This run uses the IHP SG13G2 PDK with a modified .lib file. The gates' delay, capacitance and power values were changed, so the results differ from those of the original IHP SG13G2. The other PDK files (.lef, .gds, wire RC) are unchanged.

## src/rtl/wb_vector_checker_pkg.sv

```systemverilog
// Shared state encoding and default parameters for the Wishbone vector checker.
// Optional build: WBVC_STOP_ON_ERR_EN stops a run at the first mismatch.
package wb_vector_checker_pkg;

    localparam int          DEF_DATA_W  = 32;
    localparam int          DEF_RES_W   = 16;
    localparam int          DEF_NUM_VEC = 100;
    localparam int          DEF_TIMEOUT = 1024;
    localparam logic [31:0] DEF_TGT_ADR = 32'h0;

    typedef enum logic [2:0] {
        ST_IDLE  = 3'd0,
        ST_WR    = 3'd1,
        ST_RD    = 3'd2,
        ST_CHECK = 3'd3,
        ST_FIN   = 3'd4
    } state_e;

    function automatic int clog2_min1(input int n);
        return (n > 1) ? $clog2(n) : 1;
    endfunction

endpackage

```

## src/rtl/wbvc_timeout_cnt.sv

```systemverilog
// Per-transfer watchdog: counts enabled cycles since the last clear.
// expired is raised on the TIMEOUT-th enabled cycle.
module wbvc_timeout_cnt
    import wb_vector_checker_pkg::*;
#(
    parameter int TIMEOUT = DEF_TIMEOUT
) (
    input  logic clk,
    input  logic rst_n,
    input  logic clear,
    input  logic enable,
    output logic expired
);

    localparam int CW = clog2_min1(TIMEOUT) + 1;

    logic [CW-1:0] cnt_q;

    always_ff @(posedge clk or negedge rst_n) begin
        if (!rst_n) begin
            cnt_q <= '0;
        end else if (clear) begin
            cnt_q <= '0;
        end else if (enable && !expired) begin
            cnt_q <= cnt_q + 1'b1;
        end
    end

    assign expired = enable && (cnt_q == CW'(TIMEOUT - 1));

endmodule

```

## config.mk

```make
export PLATFORM = ihp-sg13g2
export DESIGN_NAME = wbvc_timeout_cnt
export DESIGN_NICKNAME = d
export VERILOG_FILES = /design/src/rtl/wb_vector_checker_pkg.sv /design/src/rtl/wbvc_timeout_cnt.sv
export SDC_FILE = /design/constraint.sdc
export NUM_CORES = 1
export LEC_CHECK = 0
export BUFFER_PORTS_ARGS = -buffer_cell sg13g2_buf_2
export CORE_AREA = 20 20 83 86
export DETAILED_ROUTE_END_ITERATION = 10
export DIE_AREA = 0 0 103 106
export GPL_ROUTABILITY_DRIVEN = 0
export LIB_FILES = /design/modified/sg13g2_stdcell_typ_1p20V_25C.lib
export PLACE_DENSITY = 0.46
export SYNTH_ARGS = -nofsm -noshare
export SYNTH_HDL_FRONTEND = slang
export SYNTH_SLANG_ARGS = --single-unit
```

## constraint.sdc

```tcl
create_clock -name clk -period 2.6 [get_ports clk]
set_input_delay 0.39 -clock clk [delete_from_list [all_inputs] [get_ports clk]]
set_output_delay 0.39 -clock clk [all_outputs]
set_load 0.01 [all_outputs]
```

## ihp-sg13g2_excerpts/config.mk

```make
# Excerpt of ihp-sg13g2/config.mk
# A value set with ?= is a default, which the design's own settings replace.
export DONT_USE_CELLS += \
sg13g2_lgcp_1 \
sg13g2_sighold \
sg13g2_slgcp_1 \
sg13g2_dfrbp_2
export IO_PLACER_V ?= Metal2
export IO_PLACER_H ?= Metal3
export MIN_ROUTING_LAYER    ?= Metal2
export MAX_ROUTING_LAYER    ?= Metal5
```

## ihp-sg13g2_excerpts/tech.lef

```lef
# Excerpt of ihp-sg13g2/lef/sg13g2_tech.lef
LAYER Metal1
  TYPE ROUTING ;
  DIRECTION HORIZONTAL ;
  PITCH 0.42 ;
  WIDTH 0.16 ;
END Metal1
LAYER Metal2
  TYPE ROUTING ;
  DIRECTION VERTICAL ;
  PITCH 0.48 ;
  WIDTH 0.20 ;
END Metal2
LAYER Metal3
  TYPE ROUTING ;
  DIRECTION HORIZONTAL ;
  PITCH 0.42 ;
  WIDTH 0.20 ;
END Metal3
LAYER Metal4
  TYPE ROUTING ;
  DIRECTION VERTICAL ;
  PITCH 0.48 ;
  WIDTH 0.20 ;
END Metal4
LAYER Metal5
  TYPE ROUTING ;
  DIRECTION HORIZONTAL ;
  PITCH 0.42 ;
  WIDTH 0.20 ;
END Metal5
# Excerpt of ihp-sg13g2/lef/sg13g2_stdcell.lef
SITE CoreSite
  CLASS CORE ;
  SIZE 0.48 BY 3.78 ;
END CoreSite
```

## ihp-sg13g2_excerpts/setRC.tcl

```tcl
# Excerpt of ihp-sg13g2/setRC.tcl
# kohm/um and pF/um, for estimates until the routed wires are extracted.
set_layer_rc -layer Metal2 -resistance 2.53519E-03 -capacitance 1.69121E-04
set_layer_rc -layer Metal3 -resistance 1.54329E-03 -capacitance 1.82832E-04
set_layer_rc -layer Metal4 -resistance 6.31424E-04 -capacitance 1.66454E-04
set_layer_rc -layer Metal5 -resistance 6.84051E-04 -capacitance 8.57431E-05
set_wire_rc -signal -resistance 2.07259E-03 -capacitance 1.73072E-04
set_wire_rc -clock -resistance 2.48603E-03 -capacitance 1.44812E-04
```

## ihp-sg13g2_excerpts/modified/cells.lib

```liberty
/* Modified .lib (not the original IHP SG13G2 values) */
/* Excerpt of the modified library that the flow read. Cells: for some kinds of gate, the type with
   the most instances after synthesis. Some cells of the worst setup path after layout are included.
   Delay tables are given for some arcs of that path, cut to the rows and columns near its slews and
   loads. Further tables are examples, with their first few index points only. Everything else is
   left out. */
/* /design/modified/sg13g2_stdcell_typ_1p20V_25C.lib (modified) */
library (sg13g2_stdcell_typ_1p20V_25C) {
  delay_model : table_lookup;
  capacitive_load_unit (1,pf);
  leakage_power_unit : "1pW";
  time_unit : "1ns";
  voltage_unit : "1V";
  nom_voltage : 1.2;
  power_lut_template (POWER_7x7ds1) {
    variable_1 : input_transition_time;
    variable_2 : total_output_net_capacitance;
  }
  lu_table_template (TIMING_DELAY_7x7ds1) {
    variable_1 : input_net_transition;
    variable_2 : total_output_net_capacitance;
  }
  power_lut_template (passive_POWER_7x1ds1) {
    variable_1 : input_transition_time;
  }
  cell (sg13g2_a21oi_1) {
    area : 9.072;
    cell_leakage_power : 184.308;
    pin (Y) {
      direction : "output";
      function : "!((A1*A2)+B1)";
      max_capacitance : 0.3;
      timing () {
        related_pin : "A1";
        timing_sense : negative_unate;
        timing_type : combinational;
        cell_rise (TIMING_DELAY_7x7ds1) {
          index_1 ("0.0186, 0.0966");
          index_2 ("0.001, 0.0234, 0.039");
          values ( \
            "0.0375282, 0.142962, 0.214989", \
            "0.0581182, 0.16893, 0.241295" \
          );
        }
      }
      internal_power () {
        related_pin : "B1";
        rise_power (POWER_7x7ds1) {
          index_1 ("0.0186, 0.0966");
          index_2 ("0.001, 0.0234");
          values ( \
            "0.00262369, 0.00314717", \
            "0.00255414, 0.00285601" \
          );
        }
      }
    }
    pin (A1) {
      direction : "input";
      capacitance : 0.00259197;
    }
    pin (A2) {
      direction : "input";
      capacitance : 0.00262256;
    }
    pin (B1) {
      direction : "input";
      capacitance : 0.00247533;
    }
  }
  cell (sg13g2_and2_1) {
    area : 9.072;
    cell_leakage_power : 229.809;
    pin (X) {
      direction : "output";
      function : "(A*B)";
      max_capacitance : 0.3;
      timing () {
        related_pin : "A";
        timing_sense : positive_unate;
        timing_type : combinational;
        cell_rise (TIMING_DELAY_7x7ds1) {
          index_1 ("0.0186, 0.0966");
          index_2 ("0.001, 0.0234");
          values ( \
            "0.0709383, 0.144538", \
            "0.105381, 0.180022" \
          );
        }
      }
      timing () {
        related_pin : "B";
        timing_sense : positive_unate;
        timing_type : combinational;
        cell_rise (TIMING_DELAY_7x7ds1) {
          index_1 ("0.0186, 0.0966");
          index_2 ("0.001, 0.0234");
          values ( \
            "0.0758249, 0.149486", \
            "0.108907, 0.183413" \
          );
        }
      }
    }
    pin (A) {
      direction : "input";
      capacitance : 0.00246628;
    }
    pin (B) {
      direction : "input";
      capacitance : 0.00246004;
    }
  }
  cell (sg13g2_and4_2) {
    area : 16.3296;
    pin (X) {
      direction : "output";
      function : "(A*B*C*D)";
      max_capacitance : 0.6;
      timing () {
        related_pin : "B";
        timing_sense : positive_unate;
        timing_type : combinational;
        cell_rise (TIMING_DELAY_7x7ds1) {
          index_1 ("0.0186, 0.0966, 0.174");
          index_2 ("0.001, 0.0468");
          values ( \
            "0.166757, 0.273235", \
            "0.199849, 0.306258", \
            "0.227971, 0.335584" \
          );
        }
      }
    }
    pin (A) {
      direction : "input";
      capacitance : 0.00230246;
    }
    pin (B) {
      direction : "input";
      capacitance : 0.0024178;
    }
    pin (C) {
      direction : "input";
      capacitance : 0.00241568;
    }
    pin (D) {
      direction : "input";
      capacitance : 0.00242219;
    }
  }
  cell (sg13g2_buf_1) {
    area : 7.2576;
    cell_leakage_power : 126.865;
    pin (X) {
      direction : "output";
      function : "A";
      max_capacitance : 0.3;
    }
    pin (A) {
      direction : "input";
      capacitance : 0.00212759;
    }
  }
  cell (sg13g2_buf_2) {
    area : 9.072;
    pin (X) {
      direction : "output";
      function : "A";
      max_capacitance : 0.6;
      timing () {
        related_pin : "A";
        timing_sense : positive_unate;
        timing_type : combinational;
        cell_rise (TIMING_DELAY_7x7ds1) {
          index_1 ("0.0186, 0.0966");
          index_2 ("0.001, 0.0468");
          values ( \
            "0.0611144, 0.13756", \
            "0.101924, 0.179548" \
          );
        }
      }
    }
    pin (A) {
      direction : "input";
      capacitance : 0.0024621;
    }
  }
  cell (sg13g2_dfrbpq_1) {
    area : 48.9888;
    cell_leakage_power : 689.197;
    pin (Q) {
      direction : "output";
      function : "IQ";
      max_capacitance : 0.3;
      timing () {
        related_pin : "CLK";
        timing_sense : non_unate;
        timing_type : rising_edge;
        cell_rise (TIMING_DELAY_7x7ds1) {
          index_1 ("0.0186, 0.0966");
          index_2 ("0.001, 0.0234, 0.039");
          values ( \
            "0.151623, 0.214909, 0.256926", \
            "0.188067, 0.251911, 0.29404" \
          );
        }
      }
    }
    pin (CLK) {
      direction : "input";
      capacitance : 0.00207726;
      internal_power () {
        rise_power (passive_POWER_7x1ds1) {
          index_1 ("0.0186, 0.0966, 0.174");
          values ( \
            "0.00751182, 0.00724914, 0.00726709" \
          );
        }
      }
    }
    pin (D) {
      direction : "input";
      capacitance : 0.00106471;
    }
    pin (RESET_B) {
      direction : "input";
      capacitance : 0.00381499;
    }
    ff (IQ,IQN) {
      clear : "RESET_B'";
      clocked_on : "CLK";
      next_state : "D";
    }
  }
  cell (sg13g2_inv_1) {
    area : 5.4432;
    cell_leakage_power : 89.4645;
    pin (Y) {
      direction : "output";
      function : "!(A)";
      max_capacitance : 0.3;
      timing () {
        related_pin : "A";
        timing_sense : negative_unate;
        timing_type : combinational;
        cell_rise (TIMING_DELAY_7x7ds1) {
          index_1 ("0.0186, 0.0966");
          index_2 ("0.001, 0.0234, 0.039");
          values ( \
            "0.0234438, 0.0967825, 0.146076", \
            "0.0454101, 0.145212, 0.19647" \
          );
        }
      }
    }
    pin (A) {
      direction : "input";
      capacitance : 0.0026954;
    }
  }
  cell (sg13g2_mux2_1) {
    area : 18.144;
    cell_leakage_power : 362.118;
    pin (X) {
      direction : "output";
      function : "(!S*A0)+(S*A1)";
      max_capacitance : 0.3;
      timing () {
        related_pin : "A0";
        timing_sense : positive_unate;
        timing_type : combinational;
        cell_rise (TIMING_DELAY_7x7ds1) {
          index_1 ("0.0186, 0.0966");
          index_2 ("0.001, 0.0234");
          values ( \
            "0.0816506, 0.154637", \
            "0.118354, 0.191684" \
          );
        }
      }
    }
    pin (A0) {
      direction : "input";
      capacitance : 0.00208541;
    }
    pin (A1) {
      direction : "input";
      capacitance : 0.00216346;
    }
    pin (S) {
      direction : "input";
      capacitance : 0.00378773;
    }
  }
  cell (sg13g2_nand4_1) {
    area : 10.8864;
    cell_leakage_power : 127.285;
    pin (Y) {
      direction : "output";
      function : "!(A*B*C*D)";
      max_capacitance : 0.3;
      timing () {
        related_pin : "A";
        timing_sense : negative_unate;
        timing_type : combinational;
        cell_rise (TIMING_DELAY_7x7ds1) {
          index_1 ("0.0186, 0.0966, 0.174");
          index_2 ("0.001, 0.0234");
          values ( \
            "0.0248015, 0.0825847", \
            "0.047798, 0.121938", \
            "0.0592152, 0.15332" \
          );
        }
      }
    }
    pin (A) {
      direction : "input";
      capacitance : 0.00241167;
    }
    pin (B) {
      direction : "input";
      capacitance : 0.00252869;
    }
    pin (C) {
      direction : "input";
      capacitance : 0.00254442;
    }
    pin (D) {
      direction : "input";
      capacitance : 0.00251945;
    }
  }
  cell (sg13g2_nor2b_1) {
    area : 9.072;
    cell_leakage_power : 123.745;
    pin (Y) {
      direction : "output";
      function : "!(A+!B_N)";
      max_capacitance : 0.3;
      timing () {
        related_pin : "A";
        timing_sense : negative_unate;
        timing_type : combinational;
        cell_rise (TIMING_DELAY_7x7ds1) {
          index_1 ("0.0186, 0.0966");
          index_2 ("0.001, 0.0234, 0.039");
          values ( \
            "0.0339091, 0.161364, 0.247926", \
            "0.0559239, 0.195226, 0.281897" \
          );
        }
      }
      internal_power () {
        related_pin : "B_N";
        rise_power (POWER_7x7ds1) {
          index_1 ("0.0186, 0.0966");
          index_2 ("0.001, 0.0234, 0.039");
          values ( \
            "0.00305609, 0.00317324, 0.00316487", \
            "0.0029863, 0.00313626, 0.00320188" \
          );
        }
      }
    }
    pin (A) {
      direction : "input";
      capacitance : 0.00242649;
    }
    pin (B_N) {
      direction : "input";
      capacitance : 0.00188072;
    }
  }
  cell (sg13g2_o21ai_1) {
    area : 9.072;
    cell_leakage_power : 148.169;
    pin (Y) {
      direction : "output";
      function : "!((A1+A2)*B1)";
      max_capacitance : 0.3;
      timing () {
        related_pin : "A1";
        timing_sense : negative_unate;
        timing_type : combinational;
        cell_rise (TIMING_DELAY_7x7ds1) {
          index_1 ("0.0186, 0.0966");
          index_2 ("0.001, 0.0234, 0.039");
          values ( \
            "0.0661731, 0.221391, 0.327674", \
            "0.0943948, 0.253472, 0.360035" \
          );
        }
      }
    }
    pin (A1) {
      direction : "input";
      capacitance : 0.00273096;
    }
    pin (A2) {
      direction : "input";
      capacitance : 0.00270589;
    }
    pin (B1) {
      direction : "input";
      capacitance : 0.0025998;
    }
  }
  cell (sg13g2_or3_1) {
    area : 12.7008;
    cell_leakage_power : 103.635;
    pin (X) {
      direction : "output";
      function : "(A+B+C)";
      max_capacitance : 0.3;
      timing () {
        related_pin : "A";
        timing_sense : positive_unate;
        timing_type : combinational;
        cell_rise (TIMING_DELAY_7x7ds1) {
          index_1 ("0.0186, 0.0966, 0.174");
          index_2 ("0.001, 0.0234, 0.039");
          values ( \
            "0.0794044, 0.162602, 0.216366", \
            "0.129694, 0.213377, 0.267091", \
            "0.163884, 0.24891, 0.302578" \
          );
        }
      }
    }
    pin (A) {
      direction : "input";
      capacitance : 0.00259423;
    }
    pin (B) {
      direction : "input";
      capacitance : 0.00252763;
    }
    pin (C) {
      direction : "input";
      capacitance : 0.00240308;
    }
  }
}
```

The following results are with the modified .lib, not the original.
### Use of the excerpt's cells after synthesis

Cells by type
* dfrbpq_1: count 11, total area 538.9 sq um
* a21oi_1: count 9, total area 81.6 sq um
* nor2b_1: count 6, total area 54.4 sq um
* inv_1: count 4, total area 21.8 sq um
* nand4_1: count 3, total area 32.7 sq um
* and2_1: count 3, total area 27.2 sq um
* mux2_1: count 2, total area 36.3 sq um
* and4_2: count 1, total area 16.3 sq um
* or3_1: count 1, total area 12.7 sq um
* o21ai_1: count 1, total area 9.1 sq um
* buf_1: count 1, total area 7.3 sq um
* other types (12): count 24, total area 239.5 sq um
* all cells: count 66, total area 1077.8 sq um

### Slew, load and delay along the final worst setup path

Loads are pin plus wire capacitance. Wire resistance can move a delay away from a plain table lookup.

* path kind: register -> output
* clock arrival at the launching flip-flop: 0.1674 ns

Arc by arc
* dfrbpq_1: arc CLK -> Q, transitions rise -> rise, input wire delay 0.0000 ns, input transition 0.0556 ns, load capacitance 0.0193 pF, cell delay 0.2206 ns
* and4_2: arc B -> X, transitions rise -> rise, input wire delay 0.0002 ns, input transition 0.0832 ns, load capacitance 0.0246 pF, cell delay 0.2487 ns
* and2_1: arc B -> X, transitions rise -> rise, input wire delay 0.0004 ns, input transition 0.0885 ns, load capacitance 0.0141 pF, cell delay 0.1489 ns
* and2_1: arc A -> X, transitions rise -> rise, input wire delay 0.0001 ns, input transition 0.0736 ns, load capacitance 0.0034 pF, cell delay 0.1031 ns
* buf_2: arc A -> X, transitions rise -> rise, input wire delay 0.0000 ns, input transition 0.0335 ns, load capacitance 0.0122 pF, cell delay 0.0876 ns

* data arrival time: 0.9771 ns
* required time: 2.2100 ns
* slack: 1.2329 ns

The following results are with the modified .lib, not the original.
==> flow_summary.ini <==
[worst_setup_path]
slowest_delay_ns = 0.25
cp.buffers_inverters = 1
rr_startpoint = cnt_q[0]$_DFFE_PN0P_
critPathSlowestCell = sg13g2_and4_2
timing.critical_path.from = cnt_q[0]$_DFFE_PN0P_
critical_path.max_fanout = 6
worstPathArrival_ns = 0.98
list_of_cells_traversed_by_the_critical_path = and4_2 -> and2_1 -> and2_1 -> buf_2
setup.reg_to_reg.worst_slack_ns = 1.62
rr_worst_depth = 4
cpLargestDelayFamily = simple AND/OR/NAND/NOR gates
worst-endpoint-required_ns = 2.21
worst_r2r_endpoint = cnt_q[7]$_DFFE_PN0P_
crit_type = flip-flop to output pin
path_common_cell = sg13g2_and2_1
endpoint = expired
worst-path-stages = 4
end_kind = output pin
cp-start-kind = flip-flop

[synthesis]
synth.area.top_cells = sg13g2_dfrbpq_1, sg13g2_a21oi_1, sg13g2_nor2b_1
synthesis.yosys.warnings = 1
synthSimpleGateAreaFrac_pct = 35.5
postSynthRegisterBits = 11
syn-mean-instance-area_um2 = 16.3
mappedNetlistArea_um2 = 1080
synth_compound_gate_area_share_pct = 8.42
postSynthNetCount = 70
synth_ff_type = sg13g2_dfrbpq_1
synth_top_cell_area_share_pct = 50.0
xor_xnor_share_of_the_synthesized_area_pct = 0
synth_largest_area_cell = sg13g2_dfrbpq_1
syn-instance-count = 66
netlist-cell-type-count = 23
ys_seq_area_share_pct = 50.0
synthMuxAreaShare_pct = 3.37
synth_comb_area_leader = simple AND/OR/NAND/NOR gates

[die]
die_width_um = 103
coreArea_um2 = 3770
ios = 5
tapcell.inserted = 0
floorplan.die.height_um = 106
floorplan.initialDensity_pct = 28.6
design.die.area_um2 = 10900
placementRows = 16

[final_layout]
insertedDiodeCount = 0
areaGrowthSynthToFinish_pct = 7.24
final_net_count = 80
ff_latch_area_um2 = 539
fillerInstances = 255
flip_flop_count_of_the_largest_register_all_copies_and_words_added = 11
postLayoutCellArea_um2 = 1160
multi_input_area_um2 = 510
post_route_cells_drive_above_1_share_pct = 16.0
largest-register = cnt_q
largestRegisters = cnt_q: 11 flops

[clock_tree]
clock_sink_count = 11
post_cts_resize_count = 0
holdBufCountCts = 0
htreeDepth = 1
cts_tree = done
root_buffer = sg13g2_buf_2
cts_buffers = 3
clock_latency_of_the_later_clocked_register_in_the_worst_skew_pair_ns = 0.17
clock_path_buffers = 2
clk_pin_slew_ns = 0.06
postCtsSetupRepairBufs = 0

[route]
avgRoutedWirePerCell_um = 24.5
detail_route.drc_violations = 0
wl_um = 1840
detailroute.via_count = 487
dr.first_iter.drc_count = 43
dr.pass1.iters = 4
final_ant_viol_nets = 0
vias_per_cell = 6.49

[power]
worst_ir_drop_vdd_mv = 0.828
leakage_nw = 190
powerDensity_nw_per_um2 = 186

[timing]
setup_viol = 0
worst_pin_slew_ns = 0.182
grt_setup_unrepaired = no
report.final.slew_viol_count = 0
timing.final.ws_setup_ns = 1.23
timing.final.crit_period_ns = 1.37
setup_tns_ns = 0
fin_worst_skew_ns = 0.00407
max_clock_freq_mhz = 731
drv_fanout = 0
hold_viol = 0
min_period_over_period_pct = 52.6
max-slew-margin-rel_pct = 92.8

[hold_path]
min-delay-path-class = flip-flop to flip-flop

[grt]
grt_first_pass_wirelength_um = 3100
grt_max_degree = 9
grt_util_all_layers_pct = 2.70
global_route.overflow_total = 0
antenna_found_initial = 0
vias_in_the_first_global_route = 512

[run]
maxCapViolCount = 0

[placed_design]
final_hpwl_dp_um = 1310
dp_slack_ns = 1.39
io_buffer_count = 4
detailed_place.area_um2 = 1120

[status]
status = complete, no violations
[how the worst min path moves through the flow]
stage                     startpoint                    end  slack (ns)  depth (start not counted)
2_1_floorplan  cnt_q[10]$_DFFE_PN0P_  cnt_q[10]$_DFFE_PN0P_        0.25                          2
3_3_place_gp   cnt_q[10]$_DFFE_PN0P_  cnt_q[10]$_DFFE_PN0P_        0.26                          2
3_5_place_dp   cnt_q[10]$_DFFE_PN0P_  cnt_q[10]$_DFFE_PN0P_        0.27                          2
4_1_cts         cnt_q[1]$_DFFE_PN0P_   cnt_q[1]$_DFFE_PN0P_        0.29                          2
5_1_grt         cnt_q[9]$_DFFE_PN0P_  cnt_q[10]$_DFFE_PN0P_        0.30                          1
6_report       cnt_q[10]$_DFFE_PN0P_  cnt_q[10]$_DFFE_PN0P_        0.28                          2
[logic make-up after synthesis]
logic type,Yosys count
AO/OA/AOI/OAI,10
buffers and inverters,5
multiplexers,2
flip-flops,11
AND/OR/NAND/NOR,38
[where the power goes]
| group | switching, W | internal [W] |
|---|---|---|
| clock | 0.0000291 | 0.0000206 |
| combinational | 0.00000519 | 0.00000250 |
| sequential | 0.00000127 | 0.000156 |
[worst min-delay path, stage by stage (launching register included)]
cell and delay, ns:
sg13g2_dfrbpq_1 0.20, sg13g2_nand2b_1 0.04, sg13g2_a21oi_1 0.02
[synth_stat cells (2+ instances only)]
master and n:
sg13g2_nand2_1 3, sg13g2_nor2_1 4, sg13g2_nor3_2 2, sg13g2_and4_1 2
sg13g2_nor3_1 5, sg13g2_nand4_1 3, sg13g2_and2_1 3, sg13g2_nand3_1 2
sg13g2_mux2_1 2, sg13g2_a21oi_1 9, sg13g2_dfrbpq_1 11, sg13g2_nor2b_1 6
sg13g2_inv_1 4
[per-layer routing]
metal	share of wire (%)	GRT usage (%)	up-vias	wire [µm]
Metal1	-	-	260	-
Metal2	57	7.26	219	1050
Metal3	41	4.02	8	760
Metal4	1.5	0	0	28
Metal5	0	0	-	0
[area by class of cell]
class,count,share of cell area [%]
repair buffers,6,4.40
flip-flops and latches,11,46.6
multi-input cells,50,44.1
clock buffers,4,2.98
inverters,4,1.88
[layout by cell type, fill, tap and decap left out, types with 3 or more instances in the layout]
cell,synthesis,final
sg13g2_nor3_1,5,5
sg13g2_buf_1,1,3
sg13g2_nor2_1,4,4
sg13g2_nor2b_1,6,6
sg13g2_nand4_1,3,3
sg13g2_inv_1,4,4
sg13g2_nand2_1,3,3
sg13g2_a21oi_1,9,9
sg13g2_buf_2,0,7
sg13g2_and2_1,3,3
sg13g2_dfrbpq_1,11,11
[metrics by stage]
step                total power [W]  hold slack (ns)  cells  util, %
floorplan                  0.000163            0.247     66        -
global placement           0.000168            0.262     71     29.7
detailed placement         0.000168            0.269     71     29.7
CTS                        0.000218            0.286     75     30.6
global route               0.000226            0.305     75     30.6
finish                     0.000215            0.279     75     30.6
(Power assumes the default switching activity.)
